`config.mk`:
```
export PLATFORM = asap7
export DESIGN_NAME = adc_acq_sched
export DESIGN_NICKNAME = d
export VERILOG_FILES = /design/src/rtl/adc_acq_sched.sv
export SDC_FILE = /design/constraint.sdc
export NUM_CORES = 1
export LEC_CHECK = 0
export ABC_AREA = 1
export BUFFER_PORTS_ARGS = -buffer_cell BUFx4_ASAP7_75t_R
export CORE_MARGIN = 0.5
export CORE_UTILIZATION = 53
export CORNER = WC
export DETAILED_ROUTE_END_ITERATION = 8
export GPL_TIMING_DRIVEN = 0
export PLACE_DENSITY_LB_ADDON = 0.2
export SKIP_CTS_REPAIR_TIMING = 1
export SLEW_MARGIN = 20
export SYNTH_ARGS = -nofsm -noshare
export SYNTH_HDL_FRONTEND = slang
export SYNTH_SLANG_ARGS = --single-unit
```
`constraint.sdc`:
```
# times in ps, capacitances in fF
create_clock -name clk -period 559 [get_ports clk]
set_input_delay 55.9 -clock clk [delete_from_list [all_inputs] [get_ports clk]]
set_output_delay 55.9 -clock clk [all_outputs]
set_load 0.5 [all_outputs]
```
`src/rtl/adc_acq_sched.sv`:
```
// adc_acq_sched: periodic acquisition scheduler for adc_buff with a valid/ready byte readout.
// Build option ACQ_HEADER_EN prefixes every frame with 0xA5 and the low byte of frame_cnt.
module adc_acq_sched #(
    parameter int BUF_DEPTH = 256,
    parameter int RD_LAT    = 1,
    parameter int TIMEOUT   = 65535
) (
    input  logic        clk,
    input  logic        reset,
    input  logic        enable,
    input  logic [15:0] period,
    input  logic [2:0]  rate_cfg,
    input  logic        clr_err,
    output logic        start_pulse,
    output logic [2:0]  rate,
    input  logic        write_done,
    output logic [7:0]  read_addr,
    input  logic [7:0]  dout,
    output logic [7:0]  tx_data,
    output logic        tx_valid,
    input  logic        tx_ready,
    output logic        busy,
    output logic [15:0] frame_cnt,
    output logic        overrun,
    output logic        timeout
);
    // state      | meaning
    // IDLE       | acquisition disabled
    // WAIT_TICK  | enabled, waiting for the period tick
    // START      | start_pulse high, rate latched
    // ACQ        | waiting for write_done, timeout counter running
    // HDR        | sending the two header bytes (ACQ_HEADER_EN only)
    // RD         | read_addr presented, waiting RD_LAT cycles for dout
    // SEND       | byte offered on tx, waiting for tx_ready
    // DONE       | frame counted, back to WAIT_TICK or IDLE
    typedef enum logic [2:0] {
        S_IDLE, S_WAIT_TICK, S_START, S_ACQ, S_HDR, S_RD, S_SEND, S_DONE
    } state_t;

    localparam int               TMO_W     = $clog2(TIMEOUT + 1);
    localparam logic [7:0]       LAST_ADDR = 8'(BUF_DEPTH - 1);
    localparam logic [TMO_W-1:0] TMO_LOAD  = TMO_W'(TIMEOUT - 1);
    localparam logic [1:0]       LAT_LOAD  = 2'(RD_LAT - 1);

    state_t            state;
    logic [15:0]       tick_cnt;
    logic [15:0]       tick_max;
    logic              tick;
    logic [TMO_W-1:0]  tmo_cnt;
    logic [1:0]        lat_cnt;
`ifdef ACQ_HEADER_EN
    logic              hdr_sel;
`endif

    // period 0 behaves as period 1, so tick_max saturates at 0
    assign tick_max = (period == 16'd0) ? 16'd0 : period - 16'd1;
    assign tick     = enable && (tick_cnt >= tick_max);

    always_ff @(posedge clk) begin
        if (!reset || !enable || tick) tick_cnt <= '0;
        else                           tick_cnt <= tick_cnt + 16'd1;
    end

    always_ff @(posedge clk) begin
        if (!reset) begin
            state       <= S_IDLE;
            start_pulse <= 1'b0;
            rate        <= '0;
            read_addr   <= '0;
            tx_data     <= '0;
            tx_valid    <= 1'b0;
            busy        <= 1'b0;
            frame_cnt   <= '0;
            overrun     <= 1'b0;
            timeout     <= 1'b0;
            tmo_cnt     <= '0;
            lat_cnt     <= '0;
`ifdef ACQ_HEADER_EN
            hdr_sel     <= 1'b0;
`endif
        end else begin
            start_pulse <= 1'b0;
            // a new error in the same cycle as clr_err keeps the flag set
            if (tick && busy) overrun <= 1'b1;
            else if (clr_err) overrun <= 1'b0;
            if (clr_err)      timeout <= 1'b0;

            unique case (state)
                S_IDLE: if (enable) state <= S_WAIT_TICK;
                S_WAIT_TICK: begin
                    if (!enable) state <= S_IDLE;
                    else if (tick) begin
                        state       <= S_START;
                        start_pulse <= 1'b1;
                        rate        <= rate_cfg;
                        busy        <= 1'b1;
                    end
                end
                S_START: begin
                    state   <= S_ACQ;
                    tmo_cnt <= TMO_LOAD;
                end
                S_ACQ: begin
                    if (write_done) begin
`ifdef ACQ_HEADER_EN
                        state    <= S_HDR;
                        tx_data  <= 8'hA5;
                        tx_valid <= 1'b1;
                        hdr_sel  <= 1'b0;
`else
                        state     <= S_RD;
                        read_addr <= '0;
                        lat_cnt   <= LAT_LOAD;
`endif
                    end else if (tmo_cnt == '0) begin
                        timeout <= 1'b1;
                        busy    <= 1'b0;
                        state   <= S_WAIT_TICK;
                    end else begin
                        tmo_cnt <= tmo_cnt - TMO_W'(1);
                    end
                end
`ifdef ACQ_HEADER_EN
                S_HDR: begin
                    if (tx_ready) begin
                        if (!hdr_sel) begin
                            tx_data <= frame_cnt[7:0];
                            hdr_sel <= 1'b1;
                        end else begin
                            tx_valid  <= 1'b0;
                            read_addr <= '0;
                            lat_cnt   <= LAT_LOAD;
                            state     <= S_RD;
                        end
                    end
                end
`endif
                S_RD: begin
                    if (lat_cnt == 2'd0) begin
                        tx_data  <= dout;
                        tx_valid <= 1'b1;
                        state    <= S_SEND;
                    end else begin
                        lat_cnt <= lat_cnt - 2'd1;
                    end
                end
                S_SEND: begin
                    if (tx_ready) begin
                        tx_valid <= 1'b0;
                        if (read_addr == LAST_ADDR) begin
                            state <= S_DONE;
                        end else begin
                            read_addr <= read_addr + 8'd1;
                            lat_cnt   <= LAT_LOAD;
                            state     <= S_RD;
                        end
                    end
                end
                S_DONE: begin
                    frame_cnt <= frame_cnt + 16'd1;
                    busy      <= 1'b0;
                    state     <= enable ? S_WAIT_TICK : S_IDLE;
                end
                default: state <= S_IDLE;
            endcase
        end
    end
endmodule

```
==> out/results.ini, run 1 <==
[sta]
fin_tns_setup_ps=-345
maxSlewViolCount=0
fin_crit_sh_pct=105
setup_viol=20
post-route-min-period_ps=587
worst_pin_slew_ps=107
clock_skew_ps=6.68
finalHoldViolations=0
whs_ps=14.1
relSlewSlack_pct=66.5
grt_setup_unrepaired=true
setup_slack_ps=-27.8
max_freq_mhz=1700

[floorplanning]
core_area_um2=135
initial_core_util_pct=54.1
io_pins=73
die_h_um=12.8
die_w_um=12.8
die-area_um2=163
num_rows=43

[place]
hpwl_um=996
gp_congestion=0.516
pre_cts_ws_ps=-118
numPortBuffers=72

[yosys]
synth_nets=666
yosys.area_share.simple_pct=32.1
synth_comb_area_leader=simple AND/OR/NAND/NOR gates
yosys_warnings=1
syn_avg_cell_area_um2=0.116
synth-xor-area-share_pct=3.72
ys_ff_latch=77
synth.distinct_cells=30
ys_seq_area_share_pct=30.7
synth_adder_area_share_pct=0.179
syn_area_um2=73.2
synthCells=633
synth_compound_area_share_pct=24.3

[power]
power_density_nw_per_um2=3650
p_leak_uw=1.35
switching_power_uw=108
p_clk_share_pct=26.6
switching_share_pct=32.0
internal_power_uw=228
pwr-share-seq_pct=41.4
vdd_drop_max_mv=1.79
power_uw=338
p_comb_share_pct=32.0

[critical_path]
endpoint_kind=flop
criticalPathCategory=reg2reg
cp.required_ps=630
arrival_ps=658
cp_max_fo=7
startpoint_type=flop

[flow_run]
max_cap_violations=0

[route]
drcViolationCount=0
drt_iter0_drc=82
via_count=5583
drtAntennaViolNets=0
dr.pass1.iters=2
wire_per_inst_um=1.50
viasPerCell=6.30
totalWireLength_mm=1.33

[finish]
multi_input_area_um2=45.1
nFillCells=738
fin_util_pct=68.2
layout.nets=828
regArea_um2=22.5
synthToLayoutAreaGrowth_pct=26.2
antenna_cells=0
drive_gt1_share_pct=37.1

[cts]
cts_root_buffer=BUFx4
clock_latency_ps=94
clk_pin_slew_ps=36
htree_levels=3
cts_inserted_buffers=9
clockBufferDepth=2
cts_tree=built
cts.sinks=77

[grt]
grt_remaining_overflow=0
grt_pass1_wl_mm=2.15
grt_start_max_net_pins=14
grt_usage_pct=9.91
grt_pass1_vias=5147

[run_status]
status=finished with violations
violations=negative setup slack

[min_path]
hp-class=in2reg

==> cell usage after synthesis (all sizes together) <==
cell	number	area share, %
NAND2	74	9.3
INV	123	7.4
OR2	5	0.60
NAND3	11	2.8
AOI21	50	8.0
DFFHQN	77	31
OA21	32	4.5
NOR3	5	1.5
AO21	22	2.6
OR3	6	0.72
OA211	2	0.32
NOR2	56	6.9
AND3	55	7.0
BUF	14	1.6
AND2	24	2.9
AND4	2	0.28
XOR2	16	3.5
XNOR2	1	0.22
MAJ	1	0.18
AND5	1	0.16
OAI21	56	8.9
==> sequential cells by signal, summed over array words and instances, names as in the netlist, 2 cells and up <==
| name | flops |
|---|---|
| rate | 3 |
| frame_cnt | 16 |
| tick_cnt | 16 |
| tx_data | 8 |
| read_addr | 8 |
| lat_cnt | 2 |
| state | 3 |
| tmo_cnt | 16 |
==> critical path: stages (launching register included) <==
cell	delay, ps
DFFHQNx2	115
NAND3x2	45
NOR2x1	30
AND2x4	39
NAND3x2	29
NOR3x2	35
NAND3x2	37
NOR3x1	34
NAND2x1	36
OAI21x1	31
NAND2x2	47
BUFx6f	44
OAI21x1	19
AOI21x1	21
==> placed cells by master (no fill, tap or decap) <==
cell type / n
AND3x2: 1
NAND2x1: 64
AND2x2: 22
AND4x1: 2
AND5x1: 1
BUFx4f: 3
INVx6: 3
AND3x4: 5
AND2x4: 2
NOR3x1: 2
OAI21x1: 56
NOR2x1: 52
AOI21x1: 50
NAND3x1: 8
BUFx4: 81
BUFx6f: 9
OA211x2: 2
AND3x1: 49
BUFx2: 80
MAJx2: 1
XOR2x2: 16
DFFHQNx2: 2
INVx1: 116
OR2x2: 5
BUFx3: 3
DFFHQNx1: 75
OR3x1: 6
INVx2: 4
BUFx10: 2
NAND2x2: 10
OA21x2: 32
NOR2x2: 4
NOR3x2: 3
XNOR2x2: 1
NAND3x2: 3
INVx3: 2
INVx5: 1
AO21x1: 22
==> power by group through the flow <==
stage	Sequential [µW]	Combinational (µW)	Clock, µW
after floorplan	145	77.1	0
after global placement	146	88.8	0
after detailed placement	146	90.2	0
after CTS	140	90.5	90.8
after global routing	140	113	94.4
final	140	108	89.8
==> through the flow <==
stage                     cell area (µm²)  instances
final                                92.4        886
after global routing                 92.4        886
after CTS                            85.1        807
after detailed placement             83.3        791
after global placement               83.3        791
after floorplan                      73.4        633
==> final cells by class <==
type | count | area share (%)
multi-input combinational | 419 | 48.8
sequential | 77 | 24.3
timing repair buffer | 152 | 14.8
inverter | 123 | 6.07
tap | 86 | 2.71
clock buffer | 13 | 1.69
buffer | 13 | 1.26
clock inverter | 3 | 0.316
==> worst paths after layout <==
check | startpoint | to | slack (ps) | depth (start not counted)
hold / removal | clr_err | overrun | 14 | 3
setup / recovery | tmo_cnt[0] | tmo_cnt[13] | -28 | 13
hold reg to reg | tmo_cnt[8] | tmo_cnt[8] | 85 | 1
setup reg to reg | tmo_cnt[0] | tmo_cnt[13] | -28 | 13
==> cell families after synthesis <==
group,count (synthesis)
xor+xnor,17
fa+ha+maj,1
buf+inv,137
flops,77
simple gates,239
compound gates,162
==> per-layer routing <==
metal	wire (µm)	global-route usage, %	up-vias	share of wire, %
M1	-	-	2332	-
M2	531	22.4	2982	40
M3	693	20.3	208	52
M4	63	2.18	61	4.7
M5	43	3.35	0	3.2
M6	0	0	0	0
M7	0	0	-	0
No activity file was read; power rests on OpenSTA's default activity.
==> run 2, diff against run 1 <==
Settings changed: REMOVE_ABC_BUFFERS from default to 1.
==> run 2 against run 1 <==
  * The flow still finishes with violations (negative setup slack)
  * Global-route usage down 0.40 points
  * Via count is 3.2% lower
  * Largest cell class unchanged
  * Non-clock buffer count is 24 lower
  * Design area shrank 0.62%
  * Cell count down 2.4%
  * Clock power up 40%
  * Sequential power barely moved
  * Sequential share of layout area is 0.13 points higher
  * Critical path type unchanged
  * Total power rose by 11%
==> out/results.ini, run 2 (same netlist as run 1, synthesis figures left out) <==
[critical_path]
r2r-end=tmo_cnt[10]
arrival_ps=669  ; +12 ps
cp_max_fo=6  ; -1
endpoint_kind=flop
critPathCapture=tmo_cnt[10]
startpoint_type=flop
cp.required_ps=629  ; about the same
setup.worst_path.start=tmo_cnt[0]
criticalPathCategory=reg2reg
r2r_setup_slack_ps=-40  ; -13 ps
r2r-start=tmo_cnt[0]
worst_r2r_path_depth=13  ; unchanged

[sta]
maxSlewViolCount=0  ; unchanged
whs_ps=7.34  ; -6.78 ps
finalHoldViolations=0  ; unchanged
grt_setup_unrepaired=true
fin_tns_setup_ps=-485  ; -139 ps
setup_viol=15  ; -25%
relSlewSlack_pct=26.4  ; -40 points
max_freq_mhz=1670  ; -2.1%
fin_crit_sh_pct=107  ; +2.3 points
post-route-min-period_ps=599  ; +12.6 ps
setup_slack_ps=-40.4  ; -12.6 ps
worst_pin_slew_ps=235  ; +128 ps
clock_skew_ps=8.03  ; +1.35 ps

[floorplanning]
io_pins=73  ; unchanged
initial_core_util_pct=54.1  ; unchanged
core_area_um2=135  ; unchanged
die_w_um=12.8  ; unchanged
die_h_um=12.8  ; unchanged
die-area_um2=163  ; unchanged
num_rows=43  ; unchanged

[place]
gp_congestion=0.551  ; +6.8%
pre_cts_ws_ps=-163  ; -44.8 ps
numPortBuffers=72  ; unchanged
hpwl_um=949  ; -4.8%

[cts]
cts_root_buffer=BUFx4
htree_levels=3  ; unchanged
cts_tree=built
cts.sinks=77  ; unchanged
clockBufferDepth=2  ; unchanged
clock_latency_ps=94  ; about the same
cts_inserted_buffers=9  ; unchanged
clk_pin_slew_ps=38  ; +2 ps

[route]
drcViolationCount=0  ; unchanged
wire_per_inst_um=1.49  ; -0.88%
totalWireLength_mm=1.29  ; -3.2%
drt_iter0_drc=84  ; +2.4%
viasPerCell=6.25  ; -0.86%
drtAntennaViolNets=0  ; unchanged
via_count=5404  ; -3.2%
dr.pass1.iters=4  ; +2

[flow_run]
max_cap_violations=0  ; unchanged

[finish]
layout_common_cells=116 x INVx1, 81 x BUFx4, 76 x DFFHQNx1
reg.largest.list=frame_cnt x16, tick_cnt x16, tmo_cnt x16
fin_util_pct=67.8  ; -0.42 points
synthToLayoutAreaGrowth_pct=25.4
layout.nets=807  ; -2.5%
drive_gt1_share_pct=35.7  ; -1.4 points
antenna_cells=0  ; unchanged
final_common_cell=INVx1

[min_path]
hp-class=in2reg
worstHoldStart=rate_cfg[1]
worstHoldPathCells=2  ; -1

[grt]
grt_pass1_vias=5028  ; -2.3%
grt_start_max_net_pins=40  ; +26
grt_pass1_wl_mm=2.08  ; -3.3%
grt_remaining_overflow=0  ; unchanged
grt_usage_pct=9.50  ; -0.40 points

[power]
vdd_drop_max_mv=1.64  ; -8.6%
p_leak_uw=1.34  ; -1.1%
power_density_nw_per_um2=4070  ; +11%

[run_status]
violations=negative setup slack
status=finished with violations

[run 2: changes by cell type in the layout (fill, tap and decap cells not counted), sizes merged]
cell,delta
NOR3,+1
INV,-2
AO21,+1
BUF,-22
NAND2,+1
[run 2: layout make-up]
type,count,area [µm²]
timing repair buffer,141,13.0
inverter,123,5.51
fill,715,43.6
sequential,77,22.5
clock inverter,1,0.0729
tap,86,2.51
clock buffer,15,2.76
multi-input combinational,422,45.5
[run 2: report_power, final]
part           internal (µW)  switching (µW)
Clock                   79.5            46.4
Combinational           51.4            55.8
Sequential               135            4.76
[run 2: worst max-delay path: stages, from the launching register on]
cell      delay, ps
DFFHQNx2        113
NAND3x2          45
NOR2x1           32
AND2x4           39
NAND3x2          32
NOR3x2           33
NAND3x2          36
NOR3x1           33
NAND2x1          36
OAI21x1          43
NAND2x2          52
BUFx3            39
OAI21x1          16
AOI21x1          24
[run 2: worst min path at each step]
stage	end	slack, ps
global route	rate[2]	0.8
floorplan	frame_cnt[12]	56
finish	rate[1]	7
detailed placement	tmo_cnt[12]	85
CTS	rate[1]	5
global placement	tmo_cnt[12]	82
[run 2: layer usage]
metal / part of all wire [%] / routed length (µm) / GRT usage, %
M6: 0 / 0 / 0
M7: 0 / 0 / 0
M3: 53 / 685 / 20.6
M5: 2.2 / 28 / 2.79
M4: 6.1 / 78 / 2.03
M2: 38 / 495 / 20.6
[run 2: stage by stage]
step	instances	area [µm²]	power [µW]
after floorplan	619	72.1	219
after global placement	777	81.9	232
after detailed placement	779	82.3	234
after CTS	795	85.1	355
after global routing	865	91.9	383
final	865	91.9	374
==> run 3, diff against run 2 <==
Settings changed: CORE_ASPECT_RATIO from default to 0.5, SLEW_MARGIN 20 to default.
==> run 3 against run 2 <==
  * The run still ends with negative setup slack unresolved
  * Largest power group unchanged
  * Global-route usage is 0.71 points lower
  * Clock-buffer cell count is 2 lower
  * Core utilization is 1.1 points lower
  * Critical path depth stayed put
==> out/results.ini, run 3 (same netlist as run 1, synthesis figures left out) <==
[run_status]
status=finished with violations
violations=negative setup slack

[sta]
relSlewSlack_pct=23.7  ; -2.7 points
clock_skew_ps=6.95  ; -1.08 ps
fin_crit_sh_pct=106  ; -1.1 points
post-route-min-period_ps=594  ; -5.88 ps
maxSlewViolCount=0  ; unchanged
max_freq_mhz=1680  ; +0.99%
finalHoldViolations=0  ; unchanged
setup_viol=15  ; unchanged
setup_slack_ps=-34.5  ; +5.88 ps
grt_setup_unrepaired=true
worst_pin_slew_ps=244  ; +8.62 ps
whs_ps=6.80  ; -0.536 ps

[power]
p_comb_share_pct=32.9  ; +4.0 points
switching_power_uw=104  ; -2.4%
internal_power_uw=233  ; -12%
vdd_drop_max_mv=2.00  ; +22%
pwr-share-seq_pct=41.3  ; +3.9 points
p_clk_share_pct=25.7  ; -8.0 points
switching_share_pct=30.8  ; +2.2 points
power_density_nw_per_um2=3770  ; -7.3%
p_leak_uw=1.30  ; -3.1%

[grt]
grt_start_max_net_pins=40  ; unchanged
grt_remaining_overflow=0  ; unchanged
grt_pass1_wl_mm=1.92  ; -8.0%
grt_usage_pct=8.80  ; -0.71 points
grt_pass1_vias=4682  ; -6.9%

[critical_path]
cp_max_fo=6  ; unchanged
cp.required_ps=629  ; about the same
criticalPathCategory=reg2reg
critPathMaxStageDelay_ps=113  ; about the same
r2r_setup_slack_ps=-35  ; +6 ps
cp_slowest_cell=DFFHQNx2
cpMostUsedCell=NAND3x2
endpoint_kind=flop
crit_chain=NAND3x2 > NOR2x1 > AND2x4 > NAND3x2 > NOR3x2 > NAND3x2 > NOR3x1 > NAND2x1 > OAI21x1 > NAND2x2 > BUFx6f > OAI21x1 > AOI21x1
arrival_ps=664  ; -5 ps
startpoint_type=flop

[floorplanning]
io_pins=73  ; unchanged
die-area_um2=164  ; +0.89%
die_h_um=9.31  ; -27%
initial_core_util_pct=54.5  ; +0.46 points
core_area_um2=134  ; -0.84%
die_w_um=17.6  ; +38%
num_rows=30  ; -30%

[route]
wire_per_inst_um=1.42  ; -4.3%
via_count=5357  ; -0.87%
m4_wirelength_um=75  ; -3.8%
totalWireLength_mm=1.20  ; -6.8%
drt_iter0_drc=46  ; -45%
drtAntennaViolNets=0  ; unchanged
wl_m3_um=582  ; -15%
dr.pass1.iters=2  ; -2
m2Wirelength_um=510  ; +3.0%
drcViolationCount=0  ; unchanged
viasPerCell=6.35  ; +1.7%

[cts]
htree_levels=3  ; unchanged
cts_tree=built
clockBufferDepth=2  ; unchanged
cts_inserted_buffers=9  ; unchanged
clk_pin_slew_ps=37  ; about the same
clock_latency_ps=93  ; about the same
cts_root_buffer=BUFx4
cts.sinks=77  ; unchanged

[place]
hpwl_um=880  ; -7.2%
dpl_cell_area_um2=81.4  ; -1.1%
gp_congestion=0.518  ; -5.9%
numPortBuffers=72  ; unchanged

[finish]
fin_area_um2=89.7  ; -2.4%
layout_common_cells=115 x INVx1, 81 x BUFx4, 76 x DFFHQNx1
layout.nets=812  ; +0.62%
drive_gt1_share_pct=35.4  ; -0.31 points
synthToLayoutAreaGrowth_pct=22.4
antenna_cells=0  ; unchanged
final_common_cell=INVx1
reg.largest.list=frame_cnt x16, tick_cnt x16, tmo_cnt x16

[min_path]
hp-class=in2reg

[flow_run]
max_cap_violations=0  ; unchanged

run 3: through the flow:
stage	util, %	cells	setup TNS, ps	setup WS, ps	power [µW]
2_1_floorplan	-	619	-1304	-96.8	219
6_report	66.8	843	-417	-34.5	338
3_5_place_dp	60.6	752	-4566	-159	234
3_3_place_gp	60.4	751	-4492	-162	232
5_1_grt	66.8	843	-781	-59.1	349
4_1_cts	62.0	767	-2903	-165	317
run 3: power by group through the flow:
stage | Clock (µW) | Combinational, µW | Sequential (µW)
2_1_floorplan | 0 | 74.0 | 145
3_3_place_gp | 0 | 86.6 | 146
3_5_place_dp | 0 | 87.8 | 146
4_1_cts | 88.8 | 88.0 | 141
5_1_grt | 92.9 | 116 | 140
6_report | 87.1 | 111 | 140
run 3: worst paths after layout:
check	start	end	cells past startpoint
max	tmo_cnt[0]	tmo_cnt[6]	13
min	rate_cfg[1]	rate[1]	2
max reg2reg	tmo_cnt[0]	tmo_cnt[6]	13
min reg2reg	tmo_cnt[12]	tmo_cnt[12]	1
run 3: final cells by class:
class                   count  area, µm²
clock buffers              13       1.65
clock inverters             2      0.146
fillers                   718       44.6
inverters                 123       5.53
multi-input cells         420       44.8
flip-flops and latches     77       22.5
well taps                  60       1.75
repair buffers            148       13.3
run 3: layer usage:
layer | global-route usage, % | share of wire, %
M4 | 2.63 | 6.2
M3 | 17.2 | 48
M5 | 2.39 | 2.7
M6 | 0 | 0
M2 | 20.7 | 42
M7 | 0 | 0
run 3: critical path: cells and delay by family (launching register included):
| kind | cells | cell delay, ps |
|---|---|---|
| simple gates | 9 | 325 |
| flops | 1 | 113 |
| buf+inv | 1 | 41 |
| compound gates | 3 | 87 |
